===== src/rtl/enc8b10b_pkg.sv =====
// Shared types, constants and helpers for the 8b/10b transmit controller.
// Defining ENC_TX_CTRL_ALIGN_EN adds the ALIGN state to the FSM enum.
package enc8b10b_pkg;

    typedef enum logic [1:0] {
        ST_SYNC,
        ST_DATA
`ifdef ENC_TX_CTRL_ALIGN_EN
        , ST_ALIGN
`endif
    } tx_state_e;

    localparam logic [7:0] K28_5  = 8'hBC;
    localparam logic       RD_NEG = 1'b0;
    localparam logic       RD_POS = 1'b1;

    // Only K28.y and the four Kx.7 codes have legal encodings.
    function automatic logic is_valid_k(input logic [7:0] b);
        logic [4:0] x;
        logic [2:0] y;
        x = b[4:0];
        y = b[7:5];
        return (x == 5'd28) ||
               ((y == 3'd7) && ((x == 5'd23) || (x == 5'd27) ||
                                (x == 5'd29) || (x == 5'd30)));
    endfunction

endpackage


===== src/rtl/enc_8b10b_core.sv =====
// Combinational 8b/10b encoder: 5b6b then 3b4b, disparity chained between them.
// Output bit order is abcdei fghj with a in the MSB.
module enc_8b10b_core
    import enc8b10b_pkg::*;
(
    input  logic [7:0] data_i,
    input  logic       k_i,
    input  logic       rd_i,
    output logic [9:0] sym_o,
    output logic       rd_o
);

    logic [4:0] x;
    logic [2:0] y;
    logic [5:0] code6;
    logic [5:0] six;
    logic [3:0] code4;
    logic [3:0] four;
    logic       rd6;
    logic       bal6;
    logic       bal4;
    logic       alt;

    assign x = data_i[4:0];
    assign y = data_i[7:5];

    // Tables hold the RD- code; unbalanced codes (and D.7 / D.x.3) invert under RD+.
    always_comb begin
        case (x)
            5'd0:    code6 = 6'b100111;
            5'd1:    code6 = 6'b011101;
            5'd2:    code6 = 6'b101101;
            5'd3:    code6 = 6'b110001;
            5'd4:    code6 = 6'b110101;
            5'd5:    code6 = 6'b101001;
            5'd6:    code6 = 6'b011001;
            5'd7:    code6 = 6'b111000;
            5'd8:    code6 = 6'b111001;
            5'd9:    code6 = 6'b100101;
            5'd10:   code6 = 6'b010101;
            5'd11:   code6 = 6'b110100;
            5'd12:   code6 = 6'b001101;
            5'd13:   code6 = 6'b101100;
            5'd14:   code6 = 6'b011100;
            5'd15:   code6 = 6'b010111;
            5'd16:   code6 = 6'b011011;
            5'd17:   code6 = 6'b100011;
            5'd18:   code6 = 6'b010011;
            5'd19:   code6 = 6'b110010;
            5'd20:   code6 = 6'b001011;
            5'd21:   code6 = 6'b101010;
            5'd22:   code6 = 6'b011010;
            5'd23:   code6 = 6'b111010;
            5'd24:   code6 = 6'b110011;
            5'd25:   code6 = 6'b100110;
            5'd26:   code6 = 6'b010110;
            5'd27:   code6 = 6'b110110;
            5'd28:   code6 = 6'b001110;
            5'd29:   code6 = 6'b101110;
            5'd30:   code6 = 6'b011110;
            default: code6 = 6'b101011;
        endcase
        if (k_i && (x == 5'd28)) begin
            code6 = 6'b001111;
        end
        bal6 = ($countones(code6) == 3);
        six  = ((rd_i == RD_POS) && (!bal6 || (x == 5'd7))) ? ~code6 : code6;
        rd6  = bal6 ? rd_i : ~rd_i;

        alt = k_i ||
              ((rd6 == RD_NEG) && ((x == 5'd17) || (x == 5'd18) || (x == 5'd20))) ||
              ((rd6 == RD_POS) && ((x == 5'd11) || (x == 5'd13) || (x == 5'd14)));

        case (y)
            3'd0:    code4 = 4'b1011;
            3'd1:    code4 = 4'b1001;
            3'd2:    code4 = 4'b0101;
            3'd3:    code4 = 4'b1100;
            3'd4:    code4 = 4'b1101;
            3'd5:    code4 = 4'b1010;
            3'd6:    code4 = 4'b0110;
            default: code4 = alt ? 4'b0111 : 4'b1110;
        endcase
        bal4 = ($countones(code4) == 2);
        four = ((rd6 == RD_POS) && (!bal4 || (y == 3'd3))) ? ~code4 : code4;
        // K28 neutral trailers flip after a negative 6b half, unlike data.
        if (k_i && (rd6 == RD_NEG) && bal4 && (y != 3'd3)) begin
            four = ~four;
        end
        rd_o  = bal4 ? rd6 : ~rd6;
        sym_o = {six, four};
    end

endmodule


===== src/rtl/enc_tx_ctrl.sv =====
// 8b/10b transmit controller: SYNC comma burst, then data with idle commas.
// Defining ENC_TX_CTRL_ALIGN_EN adds periodic alignment commas via the ALIGN state.
module enc_tx_ctrl
    import enc8b10b_pkg::*;
#(
    parameter int SYNC_LEN     = 4,
    parameter int ALIGN_PERIOD = 256
) (
    input  logic       clk_i,
    input  logic       rst_n_i,
    input  logic       sym_en_i,
    input  logic       in_valid_i,
    input  logic       in_k_i,
    input  logic [7:0] in_data_i,
    output logic       in_ready_o,
    output logic [9:0] out_sym_o,
    output logic       out_rd_o,
    output logic       out_kerr_o,
    output logic       link_up_o
);

    localparam int            SW        = (SYNC_LEN > 1) ? $clog2(SYNC_LEN) : 1;
    localparam logic [SW-1:0] SYNC_LAST = SW'(SYNC_LEN - 1);

    if ((SYNC_LEN < 1) || (ALIGN_PERIOD < 2)) begin : g_param_check
        $error("enc_tx_ctrl: SYNC_LEN must be >= 1 and ALIGN_PERIOD >= 2");
    end

    tx_state_e     state_q;
    logic [SW-1:0] sync_cnt_q;
    logic [9:0]    out_sym_q;
    logic          rd_q;
    logic          kerr_q;
    logic          link_up_q;
    logic          align_due;
    logic          transfer;
    logic          bad_k;
    logic [7:0]    enc_data;
    logic          enc_k;
    logic [9:0]    enc_sym;
    logic          enc_rd;

`ifdef ENC_TX_CTRL_ALIGN_EN
    localparam int            AW         = $clog2(ALIGN_PERIOD);
    localparam logic [AW-1:0] ALIGN_LAST = AW'(ALIGN_PERIOD - 1);

    logic [AW-1:0] align_cnt_q;
    logic [AW-1:0] align_cnt_d;
    logic          comma_out;

    assign align_due   = (align_cnt_q == ALIGN_LAST);
    assign align_cnt_d = align_cnt_q + AW'(1);
    assign comma_out   = enc_k && (enc_data == K28_5);
`else
    assign align_due = 1'b0;
`endif

    assign in_ready_o = sym_en_i && (state_q == ST_DATA) && !align_due;
    assign transfer   = in_valid_i && in_ready_o;
    assign bad_k      = transfer && in_k_i && !is_valid_k(in_data_i);

    // Anything other than an accepted legal byte goes out as a K28.5 comma.
    always_comb begin
        enc_data = K28_5;
        enc_k    = 1'b1;
        if (transfer && !bad_k) begin
            enc_data = in_data_i;
            enc_k    = in_k_i;
        end
    end

    enc_8b10b_core u_core (
        .data_i (enc_data),
        .k_i    (enc_k),
        .rd_i   (rd_q),
        .sym_o  (enc_sym),
        .rd_o   (enc_rd)
    );

    always_ff @(posedge clk_i or negedge rst_n_i) begin
        if (!rst_n_i) begin
            state_q     <= ST_SYNC;
            sync_cnt_q  <= '0;
            out_sym_q   <= '0;
            rd_q        <= RD_NEG;
            kerr_q      <= 1'b0;
            link_up_q   <= 1'b0;
`ifdef ENC_TX_CTRL_ALIGN_EN
            align_cnt_q <= '0;
`endif
        end else begin
            kerr_q <= bad_k;
            if (sym_en_i) begin
                out_sym_q <= enc_sym;
                rd_q      <= enc_rd;
                case (state_q)
                    ST_SYNC: begin
                        if (sync_cnt_q == SYNC_LAST) begin
                            state_q    <= ST_DATA;
                            link_up_q  <= 1'b1;
                            sync_cnt_q <= '0;
                        end else begin
                            sync_cnt_q <= sync_cnt_q + SW'(1);
                        end
                    end
                    ST_DATA: begin
`ifdef ENC_TX_CTRL_ALIGN_EN
                        // Entering ALIGN as the count lands makes the comma the next slot.
                        if (comma_out) begin
                            align_cnt_q <= '0;
                        end else begin
                            align_cnt_q <= align_cnt_d;
                            if (align_cnt_d == ALIGN_LAST) begin
                                state_q <= ST_ALIGN;
                            end
                        end
`endif
                    end
`ifdef ENC_TX_CTRL_ALIGN_EN
                    ST_ALIGN: begin
                        align_cnt_q <= '0;
                        state_q     <= ST_DATA;
                    end
`endif
                    default: state_q <= ST_SYNC;
                endcase
            end
        end
    end

    assign out_sym_o  = out_sym_q;
    assign out_rd_o   = rd_q;
    assign out_kerr_o = kerr_q;
    assign link_up_o  = link_up_q;

endmodule


===== config.mk =====
export PLATFORM = asap7
export DESIGN_NAME = enc_tx_ctrl
export DESIGN_NICKNAME = d
export VERILOG_FILES = /design/src/rtl/enc8b10b_pkg.sv /design/src/rtl/enc_8b10b_core.sv /design/src/rtl/enc_tx_ctrl.sv
export SDC_FILE = /design/constraint.sdc
export NUM_CORES = 1
export LEC_CHECK = 0
export BUFFER_PORTS_ARGS = -buffer_cell BUFx2_ASAP7_75t_R
export CAP_MARGIN = 15
export CORE_MARGIN = 1.2
export CORE_UTILIZATION = 40
export CORNER = BC
export CTS_BUF_LIST = BUFx16f_ASAP7_75t_R
export DETAILED_ROUTE_END_ITERATION = 7
export SYNTH_ARGS = -nofsm -noshare
export SYNTH_HDL_FRONTEND = slang
export SYNTH_SLANG_ARGS = --single-unit

===== constraint.sdc =====
# times in ps, capacitances in fF
create_clock -name clk_i -period 823 [get_ports clk_i]
set_input_delay 82.3 -clock clk_i [delete_from_list [all_inputs] [get_ports clk_i]]
set_output_delay 82.3 -clock clk_i [all_outputs]
set_load 0.5 [all_outputs]

==> out/results.env, run 1 <==
VIA_PER_INST=5.99
GRT_START_MAX_NET_PINS=18
SUM_NEG_SETUP_SLACK_PS=0
ROUTE.DETAILED.DRC=0
CTS-ROOT-BUF='BUFx16f_ASAP7_75t_R'
POST-ROUTE-UTIL_PCT=48.9
LAYOUT-DRIVE-GT1-SHARE_PCT=35.2
SYNTHESIS.AREA_UM2=24.7
HP-CLASS='reg2reg'
DIE_HEIGHT_UM=10.3
CRITPATHCAPTURETYPE='flop'
MIN_DELAY_WORST_ENDPOINT='link_up_o$_DFFE_PN0P_'
MAX_CAP_VIOLATIONS=0
CRITPATHLAUNCHTYPE='input pin'
WORST_CLOCK_SKEW_PS=0.857
WORSTHOLDSTART='link_up_o$_DFFE_PN0P_'
CLOCK_LATENCY_PS=28
FINAL_HOLD_VIOLATING_ENDPOINTS=0
REGISTER_TO_REGISTER_SETUP_SLACK_PS=498
CP.ARRIVAL_PS=387
CRIT_TYPE='in2reg'
NUMCLOCKSINKS=16
CRIT-REG2REG-CAPTURE='out_sym_o[2]$_DFFE_PN0P_'
SYNTH_COMMONEST_CELLS='INVx1_ASAP7_75t_R (26), NAND2x1_ASAP7_75t_R (17), DFFASRHQNx1_ASAP7_75t_R (16)'
YS_SEQ_AREA_SHARE_PCT=24.6
SYNTHARSTFLOPSHARE_PCT=100
POSTSYNTH.TOPFLOPCELL='DFFASRHQNx1_ASAP7_75t_R'
POST-PLACE-WS_PS=424
CRITPATHREQUIREDTIME_PS=836
POST-SYNTH-TOP-COUNT-CELL='INVx1_ASAP7_75t_R'
REPORT.FINAL.SETUP_VIOL=0
SYNTH.DISTINCT_CELLS=41
REG2REG_FROM='state_q[0]$_DFFE_PN0P_'
POST_CTS_RESIZED=0
DETAIL_ROUTE.FIRST_PASS.ITERATIONS=3
ROUTE.VIAS.TOTAL=1714
TOTALPOWERFINAL_mW=0.183
PER_CELL_ROUTED_WIRE_LENGTH_UM=1.55
POWER-PER-CELL-AREA_mW_PER_MM2=6360
CTS.HTREE.LEVELS=1
GRT_REMAINING_OVERFLOW=0
TIMING.FMAX_MHz=2680
FINAL_WL_UM=442
CRITICAL_PATH_PEAK_FANOUT=17
IOPINCOUNT=27
STARTING_DENSITY_OF_THE_CORE_PCT=42.0
PORTBUFFERS=26
POST-ROUTE-CELL-AREA_UM2=28.7
CTS_SETUP_BUFFERS=0
SYNTH_LARGEST_TYPE_AREA_FRACTION_PCT=24.6
DIE_W_UM=10.3
GROUTE.USAGE.OVERALL_PCT=5.29
LAYOUT_WORST_PATH_CYCLE_SHARE_PCT=45.4
NET_COUNT_REPORTED_AT_FINISH=245
RUN_STATUS='complete, no violations'
AREA.GROWTH.SYNTH_TO_FINAL_PCT=16.5
SYN_AVG_CELL_AREA_UM2=0.125
CTS_BUFFER_DEPTH=2
NUMBER_OF_CLOCK_BUFFERS_INSERTED_BY_TRITONCTS=3
FIRST_GLOBAL_VIAS=1551
GRT_PASS1_WL_UM=717
TIMING.MAX_SLEW.REL_SLACK_PCT=80.0
IR_WORST_VDD_uV=1130
FIN_WS_PS=449
POSTROUTEANTENNANETS=0
SYNTH.LARGEST_AREA_CELL='DFFASRHQNx1_ASAP7_75t_R'
DESIGN.CORE.AREA_UM2=58.8
FP.DIEAREA_UM2=105
GP_WEIGHTED_CONGESTION=0.542
RSZ0062_AT_GRT='false'
SYNTH_WARNINGS=1
FP-ROW-COUNT=28
HOLDPATHSTAGES=2
NETLIST_INSTANCES=198
TRITONCTS='done'
FINALWORSTPATHREQUIREDPERIOD_PS=374
DP_HPWL_UM=360
WORSTMARGINPINSLEW_PS=64.1
CLKSLEWWORSTSETUPHOLDPATHS_PS=7
FINALMAXSLEWVIOLATIONS=0
HOLDBUFCOUNTCTS=0
NUM_ANTENNA_CELLS=0
PLACEMENT.CELL_AREA_UM2=27.8
NETLIST_TOP_CELLS_AREA='DFFASRHQNx1_ASAP7_75t_R (25%), XNOR2x1_ASAP7_75t_R (7.8%), NAND2x1_ASAP7_75t_R (6.0%)'
REG2REG_DEPTH=11
SYNTH.FF_LATCH_COUNT=16
CELLLEAKAGEPOWER_nW=16.5
DRT_ITER0_MARKERS=21
[final cells by class]
class,count,area (um^2)
fill,344,30.0
multi-input combinational,142,16.2
sequential,16,6.07
timing repair buffer,26,1.90
tap,56,1.63
inverter,27,1.24
clock buffer,3,0.962
tie,16,0.700
[metal layers]
layer | part of all wire [%] | wire, um | GRT usage [%] | vias up
M1 | - | - | - | 692
M2 | 42 | 187 | 12.5 | 942
M3 | 47 | 207 | 10.1 | 66
M4 | 7.5 | 33 | 1.46 | 14
M5 | 3.2 | 14 | 1.64 | 0
M6 | 0 | 0 | 0 | 0
M7 | 0 | 0 | 0 | -
[kinds of logic after synthesis]
kind of cell,after synthesis,synth area share (%)
buffers and inverters,39,9.40
adders and majority gates,1,0.532
DFF,16,24.6
other,1,0.177
xor gates and xnor gates,19,13.1
AOI/OAI and AO/OA,46,21.8
and+or+nand+nor,76,30.4
[registers in the layout (all words and copies together) (netlist names)]
| register | count |
|---|---|
| out_sym_o | 10 |
| sync_cnt_q | 2 |
| link_up_o | 1 |
| out_kerr_o | 1 |
| out_rd_o | 1 |
| state_q | 1 |
[how the worst max path moves through the flow]
stage	startpoint	to	cells after the start
3_3_place_gp	sym_en_i	out_sym_o[2]$_DFFE_PN0P_	12
2_1_floorplan	in_data_i[5]	out_sym_o[1]$_DFFE_PN0P_	12
6_report	sym_en_i	out_sym_o[2]$_DFFE_PN0P_	12
5_1_grt	sym_en_i	out_sym_o[9]$_DFFE_PN0P_	12
3_5_place_dp	sym_en_i	out_sym_o[2]$_DFFE_PN0P_	12
4_1_cts	sym_en_i	out_sym_o[2]$_DFFE_PN0P_	12
[per-stage QoR]
stage / std cells / hold slack [ps]
6_report: 286 / 46.8
5_1_grt: 286 / 49.2
4_1_cts: 286 / 47.5
3_5_place_dp: 283 / 47.2
3_3_place_gp: 283 / 46.0
2_1_floorplan: 213 / 44.9
[power by group]
| part | internal [mW] | switching, mW |
|---|---|---|
| registers | 0.0450 | 0.00988 |
| clock network | 0.0332 | 0.0116 |
| logic | 0.0464 | 0.0366 |
[worst max-delay path, cell delays in order]
cell	delay, ps
BUFx2_ASAP7_75t_R	32
INVx5_ASAP7_75t_R	19
OR5x1_ASAP7_75t_R	48
OR5x1_ASAP7_75t_R	36
AND3x2_ASAP7_75t_R	17
NAND3x1_ASAP7_75t_R	20
AND4x2_ASAP7_75t_R	32
OR3x2_ASAP7_75t_R	15
AO21x2_ASAP7_75t_R	18
AO31x2_ASAP7_75t_R	25
XNOR2x1_ASAP7_75t_R	21
AO21x2_ASAP7_75t_R	17
[placed cells by master (no fill, tap or decap)]
master                   Yosys  routed
AND3x1_ASAP7_75t_R           5       5
AND2x2_ASAP7_75t_R          10      10
AOI21x1_ASAP7_75t_R          2       2
DFFASRHQNx1_ASAP7_75t_R     16      16
AOI211x1_ASAP7_75t_R         1       1
TIEHIx1_ASAP7_75t_R          1      16
AO31x2_ASAP7_75t_R           2       2
OA33x2_ASAP7_75t_R           1       1
OR3x1_ASAP7_75t_R            9       9
OA211x2_ASAP7_75t_R          3       3
AO21x1_ASAP7_75t_R           9       9
AO32x1_ASAP7_75t_R           1       1
BUFx16f_ASAP7_75t_R          0       3
NOR3x1_ASAP7_75t_R           1       1
NAND2x1_ASAP7_75t_R         17      17
AO21x2_ASAP7_75t_R           9       9
NAND3x1_ASAP7_75t_R          8       8
AND4x2_ASAP7_75t_R           1       1
AND5x1_ASAP7_75t_R           1       1
XNOR2x1_ASAP7_75t_R         11      11
OR3x2_ASAP7_75t_R            1       1
XOR2x1_ASAP7_75t_R           1       1
AOI22x1_ASAP7_75t_R          2       2
XOR2x2_ASAP7_75t_R           2       2
AOI221x1_ASAP7_75t_R         1       1
OR5x1_ASAP7_75t_R            2       2
INVx5_ASAP7_75t_R            1       1
NOR2x1_ASAP7_75t_R          11      11
XNOR2x2_ASAP7_75t_R          5       5
OR2x2_ASAP7_75t_R            5       5
AO221x1_ASAP7_75t_R          3       3
OA21x2_ASAP7_75t_R          10      10
MAJx2_ASAP7_75t_R            1       1
BUFx2_ASAP7_75t_R            8      26
AND3x2_ASAP7_75t_R           1       1
OAI21x1_ASAP7_75t_R          2       2
AND4x1_ASAP7_75t_R           3       3
INVx1_ASAP7_75t_R           26      26
OR4x1_ASAP7_75t_R            1       1
No activity file was read; power rests on OpenSTA's default activity.
==> run 2, diff against run 1 <==
==> constraint.sdc (replaced) <==
# times in ps, capacitances in fF
create_clock -name clk_i -period 300 [get_ports clk_i]
set_input_delay 30 -clock clk_i [delete_from_list [all_inputs] [get_ports clk_i]]
set_output_delay 30 -clock clk_i [all_outputs]
set_load 0.5 [all_outputs]
==> run 2 against run 1 <==
Net effect:
- the run now ends with setup timing unresolved
- combinational power grew to 3.1 times the previous value
- clock power grew to 2.8 times the previous value
- utilization grew 9.2 points
- via count grew 9.7%
- hold slack lost 40 ps
- critical path type is now reg2reg
- highest routed layer unchanged
==> out/results.env, run 2 (same netlist as run 1, synthesis figures left out) <==
IR_WORST_VDD_uV=3000  # +170%
CTS.HTREE.LEVELS=1  # unchanged
DESIGN.CORE.AREA_UM2=58.8  # unchanged
HP-CLASS='in2async'
CRITPATHREQUIREDTIME_PS=314  # -522 ps
CRITPATHLAUNCHTYPE='flop'
RSZ0062_AT_GRT='true'
FIN_WS_PS=-5.31  # -455 ps
FP-ROW-COUNT=28  # unchanged
ROUTE.DETAILED.DRC=0  # unchanged
FINAL_WL_UM=449  # +1.6%
FIRST_GLOBAL_VIAS=1824  # +18%
FINAL_HOLD_VIOLATING_ENDPOINTS=0  # unchanged
WL_M2_UM=182  # -2.7%
DP_HPWL_UM=386  # +7.3%
DRT_ITER0_MARKERS=36  # +71%
FINALHOLDWORSTSLACK_PS=6.95  # -39.8 ps
NUMCLOCKSINKS=16  # unchanged
M3WIRELENGTH_UM=214  # +3.4%
MOSTFREQUENTLAYOUTCELL='BUFx3_ASAP7_75t_R'
CLKSLEWWORSTSETUPHOLDPATHS_PS=7  # about the same
AREA.GROWTH.SYNTH_TO_FINAL_PCT=38.3
WORSTMARGINPINSLEW_PS=48.9  # -15.2 ps
IOPINCOUNT=27  # unchanged
REG2REG_DEPTH=10  # -1
POWER-PER-CELL-AREA_mW_PER_MM2=15500  # +140%
NET_COUNT_REPORTED_AT_FINISH=293  # +20%
DETAIL_ROUTE.FIRST_PASS.ITERATIONS=2  # -1
DP_CELLS=327  # +16%
POST-PLACE-WS_PS=-12.0  # -436 ps
CLOCK_LATENCY_PS=28  # about the same
N_FILL_CELL=348  # +1.2%
FINALMAXSLEWVIOLATIONS=0  # unchanged
WORST_CLOCK_SKEW_PS=1.12  # +0.261 ps
RUN_STATUS='finished, violations left'
NUMBER_OF_CLOCK_BUFFERS_INSERTED_BY_TRITONCTS=3  # unchanged
GRT_PASS1_WL_UM=776  # +8.2%
MOST-COMMON-LAYOUT-CELLS='BUFx3_ASAP7_75t_R (37), BUFx2_ASAP7_75t_R (26), INVx1_ASAP7_75t_R (24)'
CRIT_TYPE='reg2reg'
CTS_BUFFER_DEPTH=2  # unchanged
DETAILROUTE.WIRELENGTH.M4_UM=37  # +12%
CTS-ROOT-BUF='BUFx16f_ASAP7_75t_R'
GROUTE.USAGE.OVERALL_PCT=5.66  # +0.37 points
CELLLEAKAGEPOWER_nW=22.3  # +35%
LARGEST_REG_FLOPS=10  # unchanged
ROUTE.VIAS.TOTAL=1880  # +9.7%
POST-ROUTE-UTIL_PCT=58.0  # +9.2 points
CRITPATHCAPTURETYPE='flop'
VIOLATIONS='setup timing'
TRITONCTS='done'
GP_WEIGHTED_CONGESTION=0.554  # +2.3%
TIMING.MAX_SLEW.REL_SLACK_PCT=84.7  # +4.7 points
TIMING.FMAX_MHz=3280
POSTROUTEANTENNANETS=0  # unchanged
GRT_START_MAX_NET_PINS=17  # -1
DIE_W_UM=10.3  # unchanged
NUM_ANTENNA_CELLS=0  # unchanged
STARTING_DENSITY_OF_THE_CORE_PCT=42.0  # unchanged
FINISH.CELL_COUNT_WITHOUT_FILLERS=335  # +17%
LAYOUT_WORST_PATH_CYCLE_SHARE_PCT=102
GRT_REMAINING_OVERFLOW=0  # unchanged
DIE_HEIGHT_UM=10.3  # unchanged
VIA_PER_INST=5.61  # -6.4%
CP.ARRIVAL_PS=319  # -68 ps
LAYOUT-DRIVE-GT1-SHARE_PCT=49.1  # +14 points
FP.DIEAREA_UM2=105  # unchanged
PER_CELL_ROUTED_WIRE_LENGTH_UM=1.34  # -13%
TOTALPOWERFINAL_mW=0.530  # +190%
PORTBUFFERS=26  # unchanged
FINALWORSTPATHREQUIREDPERIOD_PS=305
REPORT.FINAL.SETUP_VIOL=10  # +10
MAX_CAP_VIOLATIONS=0  # unchanged
CRITICAL_PATH_PEAK_FANOUT=6  # -11
## run 2: cell count changes in the layout (fill, tap and decap cells not counted), moves of 2 or more
cell / change
INVx2_ASAP7_75t_R: +2
BUFx6f_ASAP7_75t_R: +11
INVx1_ASAP7_75t_R: -2
BUFx3_ASAP7_75t_R: +37
AND3x4_ASAP7_75t_R: +2
## run 2: area by class of cell
type	count	area (um^2)	area share, %
repair buffers	74	6.74	19.7
inverters	27	1.28	3.76
clock inverters	1	0.0583	0.171
flip-flops and latches	16	6.07	17.8
tie cells	16	0.700	2.05
clock buffers	3	0.962	2.82
well taps	56	1.63	4.79
multi-input cells	142	16.7	48.9
## run 2: routing by layer
layer	share of wire [%]	GRT usage [%]	vias to the layer above
M5	3.3	1.85	0
M7	0	0	-
M3	48	11.1	71
M4	8.2	1.58	17
M6	0	0	0
M1	-	-	791
M2	41	13.0	1001
## run 2: path summary, 6_finish.rpt
kind,start,end,slack (ps)
worst min-delay path,rst_n_i,out_sym_o[1]$_DFFE_PN0P_,7
worst max register to register,state_q[0]$_DFFE_PN0P_,out_sym_o[4]$_DFFE_PN0P_,-5
worst max-delay path,state_q[0]$_DFFE_PN0P_,out_sym_o[4]$_DFFE_PN0P_,-5
min in group clk_i,in_k_i,out_kerr_o$_DFF_PN0_,43
max in group asynchronous,rst_n_i,out_sym_o[6]$_DFFE_PN0P_,282
worst min register to register,link_up_o$_DFFE_PN0P_,link_up_o$_DFFE_PN0P_,47
## run 2: stage by stage
step | area (um^2) | setup TNS [ps]
after global placement | 32.2 | -96.7
final | 34.1 | -21.6
after global routing | 34.1 | -89.9
after floorplan | 25.4 | 0
after CTS | 33.5 | -21.8
after detailed placement | 32.2 | -110
## run 2: repair_timing
item | in CTS | in global routing
pin swaps | 1 | 20
setup buffers | 3 | 1
endpoints found under the setup margin | 11 | 11
gates resized for setup | 1 | 8
hold buffers | 0 | 0
## run 2: worst max-delay path, stage by stage, from the launching register on
cell	delay, ps
DFFASRHQNx1_ASAP7_75t_R	48
OR5x2_ASAP7_75t_R	42
OR5x1_ASAP7_75t_R	30
AND3x4_ASAP7_75t_R	20
NAND3x1_ASAP7_75t_R	22
AO21x1_ASAP7_75t_R	22
AO21x1_ASAP7_75t_R	18
AO21x1_ASAP7_75t_R	17
AO31x2_ASAP7_75t_R	30
XNOR2x1_ASAP7_75t_R	22
OA21x2_ASAP7_75t_R	18
## run 2: power breakdown
| part | internal, mW | switching (mW) | leakage [nW] | total [mW] |
|---|---|---|---|---|
| registers | 0.123 | 0.0266 | 1.91 | 0.149 |
| logic | 0.151 | 0.104 | 19.4 | 0.255 |
| clock network | 0.0921 | 0.0339 | 1.01 | 0.126 |
| total | 0.365 | 0.165 | 22.3 | 0.530 |
==> run 3, diff against run 2 <==
--- a/config.mk
+++ b/config.mk
@@ -12,6 +12,7 @@
 export CORNER = BC
 export CTS_BUF_LIST = BUFx16f_ASAP7_75t_R
 export DETAILED_ROUTE_END_ITERATION = 7
+export SETUP_SLACK_MARGIN = 20.0
 export SYNTH_ARGS = -nofsm -noshare
 export SYNTH_HDL_FRONTEND = slang
 export SYNTH_SLANG_ARGS = --single-unit
==> run 3 against run 2 <==
Net effect:
- worst setup slack better by 0.56 ps
- clock skew down 0.14 ps
- hold slack worse by 0.96 ps
- sequential cell count unchanged
- via count up 0.43%
- register-to-register slack hardly changed
- critical path depth unchanged
- total power shrank 1.1%
- fmax up 0.18%
- routed wire length rose by 1.8%
- largest cell class unchanged
- sequential share of layout area is 0.48 points higher
- the flow still finishes with violations (setup timing)
- non-clock buffer count is 5 lower
==> out/results.env, run 3 (same netlist as run 1, synthesis figures left out) <==
RUN_STATUS='finished, violations left'
VIOLATIONS='setup timing'
CELLLEAKAGEPOWER_nW=21.1  # -5.3%
PATH_CELLS='OR5x2 -> OR5x1 -> AND3x4 -> AO21x2 -> AO21x1 -> AO21x1 -> NAND3x1 -> AO31x2 -> XNOR2x1 -> OA21x2'
POST-PLACE-WS_PS=-13.3  # -1.33 ps
FP.DIEAREA_UM2=105  # unchanged
CRITPATHREQUIREDTIME_PS=314  # about the same
NUM_ANTENNA_CELLS=0  # unchanged
BUSIEST_GRT_LAYER='M2'
CTS-ROOT-BUF='BUFx16f_ASAP7_75t_R'
SETUP.WORST_PATH.START='state_q[0]$_DFFE_PN0P_'
PORTBUFFERS=26  # unchanged
M4_CAPACITY_USAGE_DURING_GLOBAL_ROUTING_PCT=1.50  # -0.079 points
PER_CELL_ROUTED_WIRE_LENGTH_UM=1.39  # +3.6%
REPORT.FINAL.SETUP_VIOL=10  # unchanged
GRT_START_MAX_NET_PINS=17  # unchanged
CRIT_PATH_FREQUENT_CELL='AO21x1_ASAP7_75t_R'
TIMING.FMAX_MHz=3280  # +0.18%
POSTROUTEANTENNANETS=0  # unchanged
WORSTMARGINPINSLEW_PS=52.1  # +3.17 ps
HOLDBUFCOUNTCTS=0  # unchanged
CLOCK_LATENCY_PS=28  # about the same
POST-ROUTE-UTIL_PCT=56.5  # -1.5 points
FINALMAXSLEWVIOLATIONS=0  # unchanged
CLKSLEWWORSTSETUPHOLDPATHS_PS=7  # about the same
DIE_HEIGHT_UM=10.3  # unchanged
MOSTFREQUENTLAYOUTCELL='BUFx3_ASAP7_75t_R'
FINALHOLDWORSTSLACK_PS=5.99  # -0.955 ps
FINALWORSTPATHREQUIREDPERIOD_PS=305  # -0.557 ps
VIA_PER_INST=5.74  # +2.3%
AREA.GROWTH.SYNTH_TO_FINAL_PCT=34.6
DP_HPWL_UM=393  # +1.7%
GROUTE.LAYER.M2.USAGE_PCT=13.0  # +0.045 points
N_FILL_CELL=336  # -3.4%
ROUTE.DETAILED.DRC=0  # unchanged
MOST-COMMON-LAYOUT-CELLS='BUFx3_ASAP7_75t_R (36), BUFx2_ASAP7_75t_R (26), INVx1_ASAP7_75t_R (25)'
SLOWEST_STAGE='DFFASRHQNx1_ASAP7_75t_R'
NET_COUNT_REPORTED_AT_FINISH=288  # -1.7%
FIN_WS_PS=-4.75  # +0.557 ps
ROUTE.VIAS.TOTAL=1888  # +0.43%
CP.ARRIVAL_PS=318  # about the same
FIRST_GLOBAL_VIAS=1726  # -5.4%
DETAIL_ROUTE.FIRST_PASS.ITERATIONS=2  # unchanged
CTS.HTREE.LEVELS=1  # unchanged
HP-CLASS='in2async'
IR_WORST_VDD_uV=3590  # +20%
POWER-PER-CELL-AREA_mW_PER_MM2=15800  # +1.6%
CRITPATHLAUNCHTYPE='flop'
CRITICAL_PATH_PEAK_FANOUT=6  # unchanged
LAYOUT_WORST_PATH_CYCLE_SHARE_PCT=102  # -0.19 points
GLOBAL_ROUTE.USAGE.M3_PCT=11.5  # +0.43 points
GROUTE.USAGE.OVERALL_PCT=5.71  # +0.043 points
CRIT_TYPE='reg2reg'
DIE_W_UM=10.3  # unchanged
CRITPATHMAXSTAGEDELAY_PS=50  # +2 ps
DRT_ITER0_MARKERS=12  # -67%
REG2REG_FROM='state_q[0]$_DFFE_PN0P_'
FINAL_HOLD_VIOLATING_ENDPOINTS=0  # unchanged
CRITPATHCAPTURETYPE='flop'
TRITONCTS='done'
GP_WEIGHTED_CONGESTION=0.560  # +1.0%
WORST_CLOCK_SKEW_PS=0.978  # -0.140 ps
TIMING.MAX_SLEW.REL_SLACK_PCT=83.7  # -0.99 points
FP-ROW-COUNT=28  # unchanged
CP_NUM_BUF_INV=0  # unchanged
IOPINCOUNT=27  # unchanged
CTS_BUFFER_DEPTH=2  # unchanged
RSZ0062_AT_GRT='true'
LARGEST_REG_FLOPS=10  # unchanged
LAYOUT-DRIVE-GT1-SHARE_PCT=47.6  # -1.5 points
NUMBER_OF_CLOCK_BUFFERS_INSERTED_BY_TRITONCTS=3  # unchanged
DESIGN.CORE.AREA_UM2=58.8  # unchanged
NUMCLOCKSINKS=16  # unchanged
GRT_PASS1_WL_UM=771  # -0.64%
CP_TOP_FAMILY='compound AO/OA/AOI/OAI gates'
MAX_CAP_VIOLATIONS=0  # unchanged
STARTING_DENSITY_OF_THE_CORE_PCT=42.0  # unchanged
FINAL_WL_UM=457  # +1.8%
GRT_REMAINING_OVERFLOW=0  # unchanged
[run 3: repair_timing]
item                                   4_1_cts  5_1_grt
endpoints found under the hold margin        0        0
resized for setup                            4        0
setup endpoints to repair                   11       11
setup buffers                                2        0
pin swaps                                   13        2
[run 3: metal layers]
metal / share of wire (%) / wire, um / vias to the layer above
M1: - / - / 782
M2: 41 / 186 / 1022
M3: 50 / 228 / 67
M4: 6.8 / 31 / 17
M5: 2.4 / 11 / 0
M6: 0 / 0 / 0
M7: 0 / 0 / -
[run 3: through the flow]
step	total power [mW]	instances	TNS, ps	area [um^2]
global route	0.545	329	-120	33.2
detailed placement	0.404	324	-118	31.8
CTS	0.529	329	-52.4	33.2
floorplan	0.335	213	0	25.5
global placement	0.401	324	-106	31.8
finish	0.525	329	-36.3	33.2
[run 3: area by class of cell]
class	instances	area (um^2)	area share [%]
tie	16	0.700	2.11
clock buffer	3	0.962	2.90
sequential	16	6.07	18.3
inverter	27	1.25	3.78
timing repair buffer	69	6.07	18.3
multi-input combinational	142	16.5	49.8
tap	56	1.63	4.92
[run 3: worst paths after layout]
| check | to | slack [ps] | cells past startpoint |
|---|---|---|---|
| setup / recovery | out_sym_o[9]$_DFFE_PN0P_ | -5 | 10 |
| hold / removal | out_sym_o[8]$_DFFE_PN0P_ | 6 | 1 |
| setup reg to reg | out_sym_o[9]$_DFFE_PN0P_ | -5 | 10 |
| hold reg to reg | link_up_o$_DFFE_PN0P_ | 46 | 2 |
| max in group asynchronous | out_sym_o[6]$_DFFE_PN0P_ | 280 | 1 |
| min in group clk_i | out_kerr_o$_DFF_PN0_ | 43 | 4 |
[run 3: report_power, final]
group | internal [mW] | total (mW) | switching [mW]
sequential | 0.123 | 0.149 | 0.0264
clock | 0.0910 | 0.122 | 0.0312
combinational | 0.149 | 0.253 | 0.104
[run 3: worst register-to-register path: stages, from the launching register on]
cell and delay, ps:
DFFASRHQNx1_ASAP7_75t_R 50, OR5x2_ASAP7_75t_R 42, OR5x1_ASAP7_75t_R 31, AND3x4_ASAP7_75t_R 22, AO21x2_ASAP7_75t_R 24, AO21x1_ASAP7_75t_R 22
AO21x1_ASAP7_75t_R 20, NAND3x1_ASAP7_75t_R 12, AO31x2_ASAP7_75t_R 31, XNOR2x1_ASAP7_75t_R 20, OA21x2_ASAP7_75t_R 17
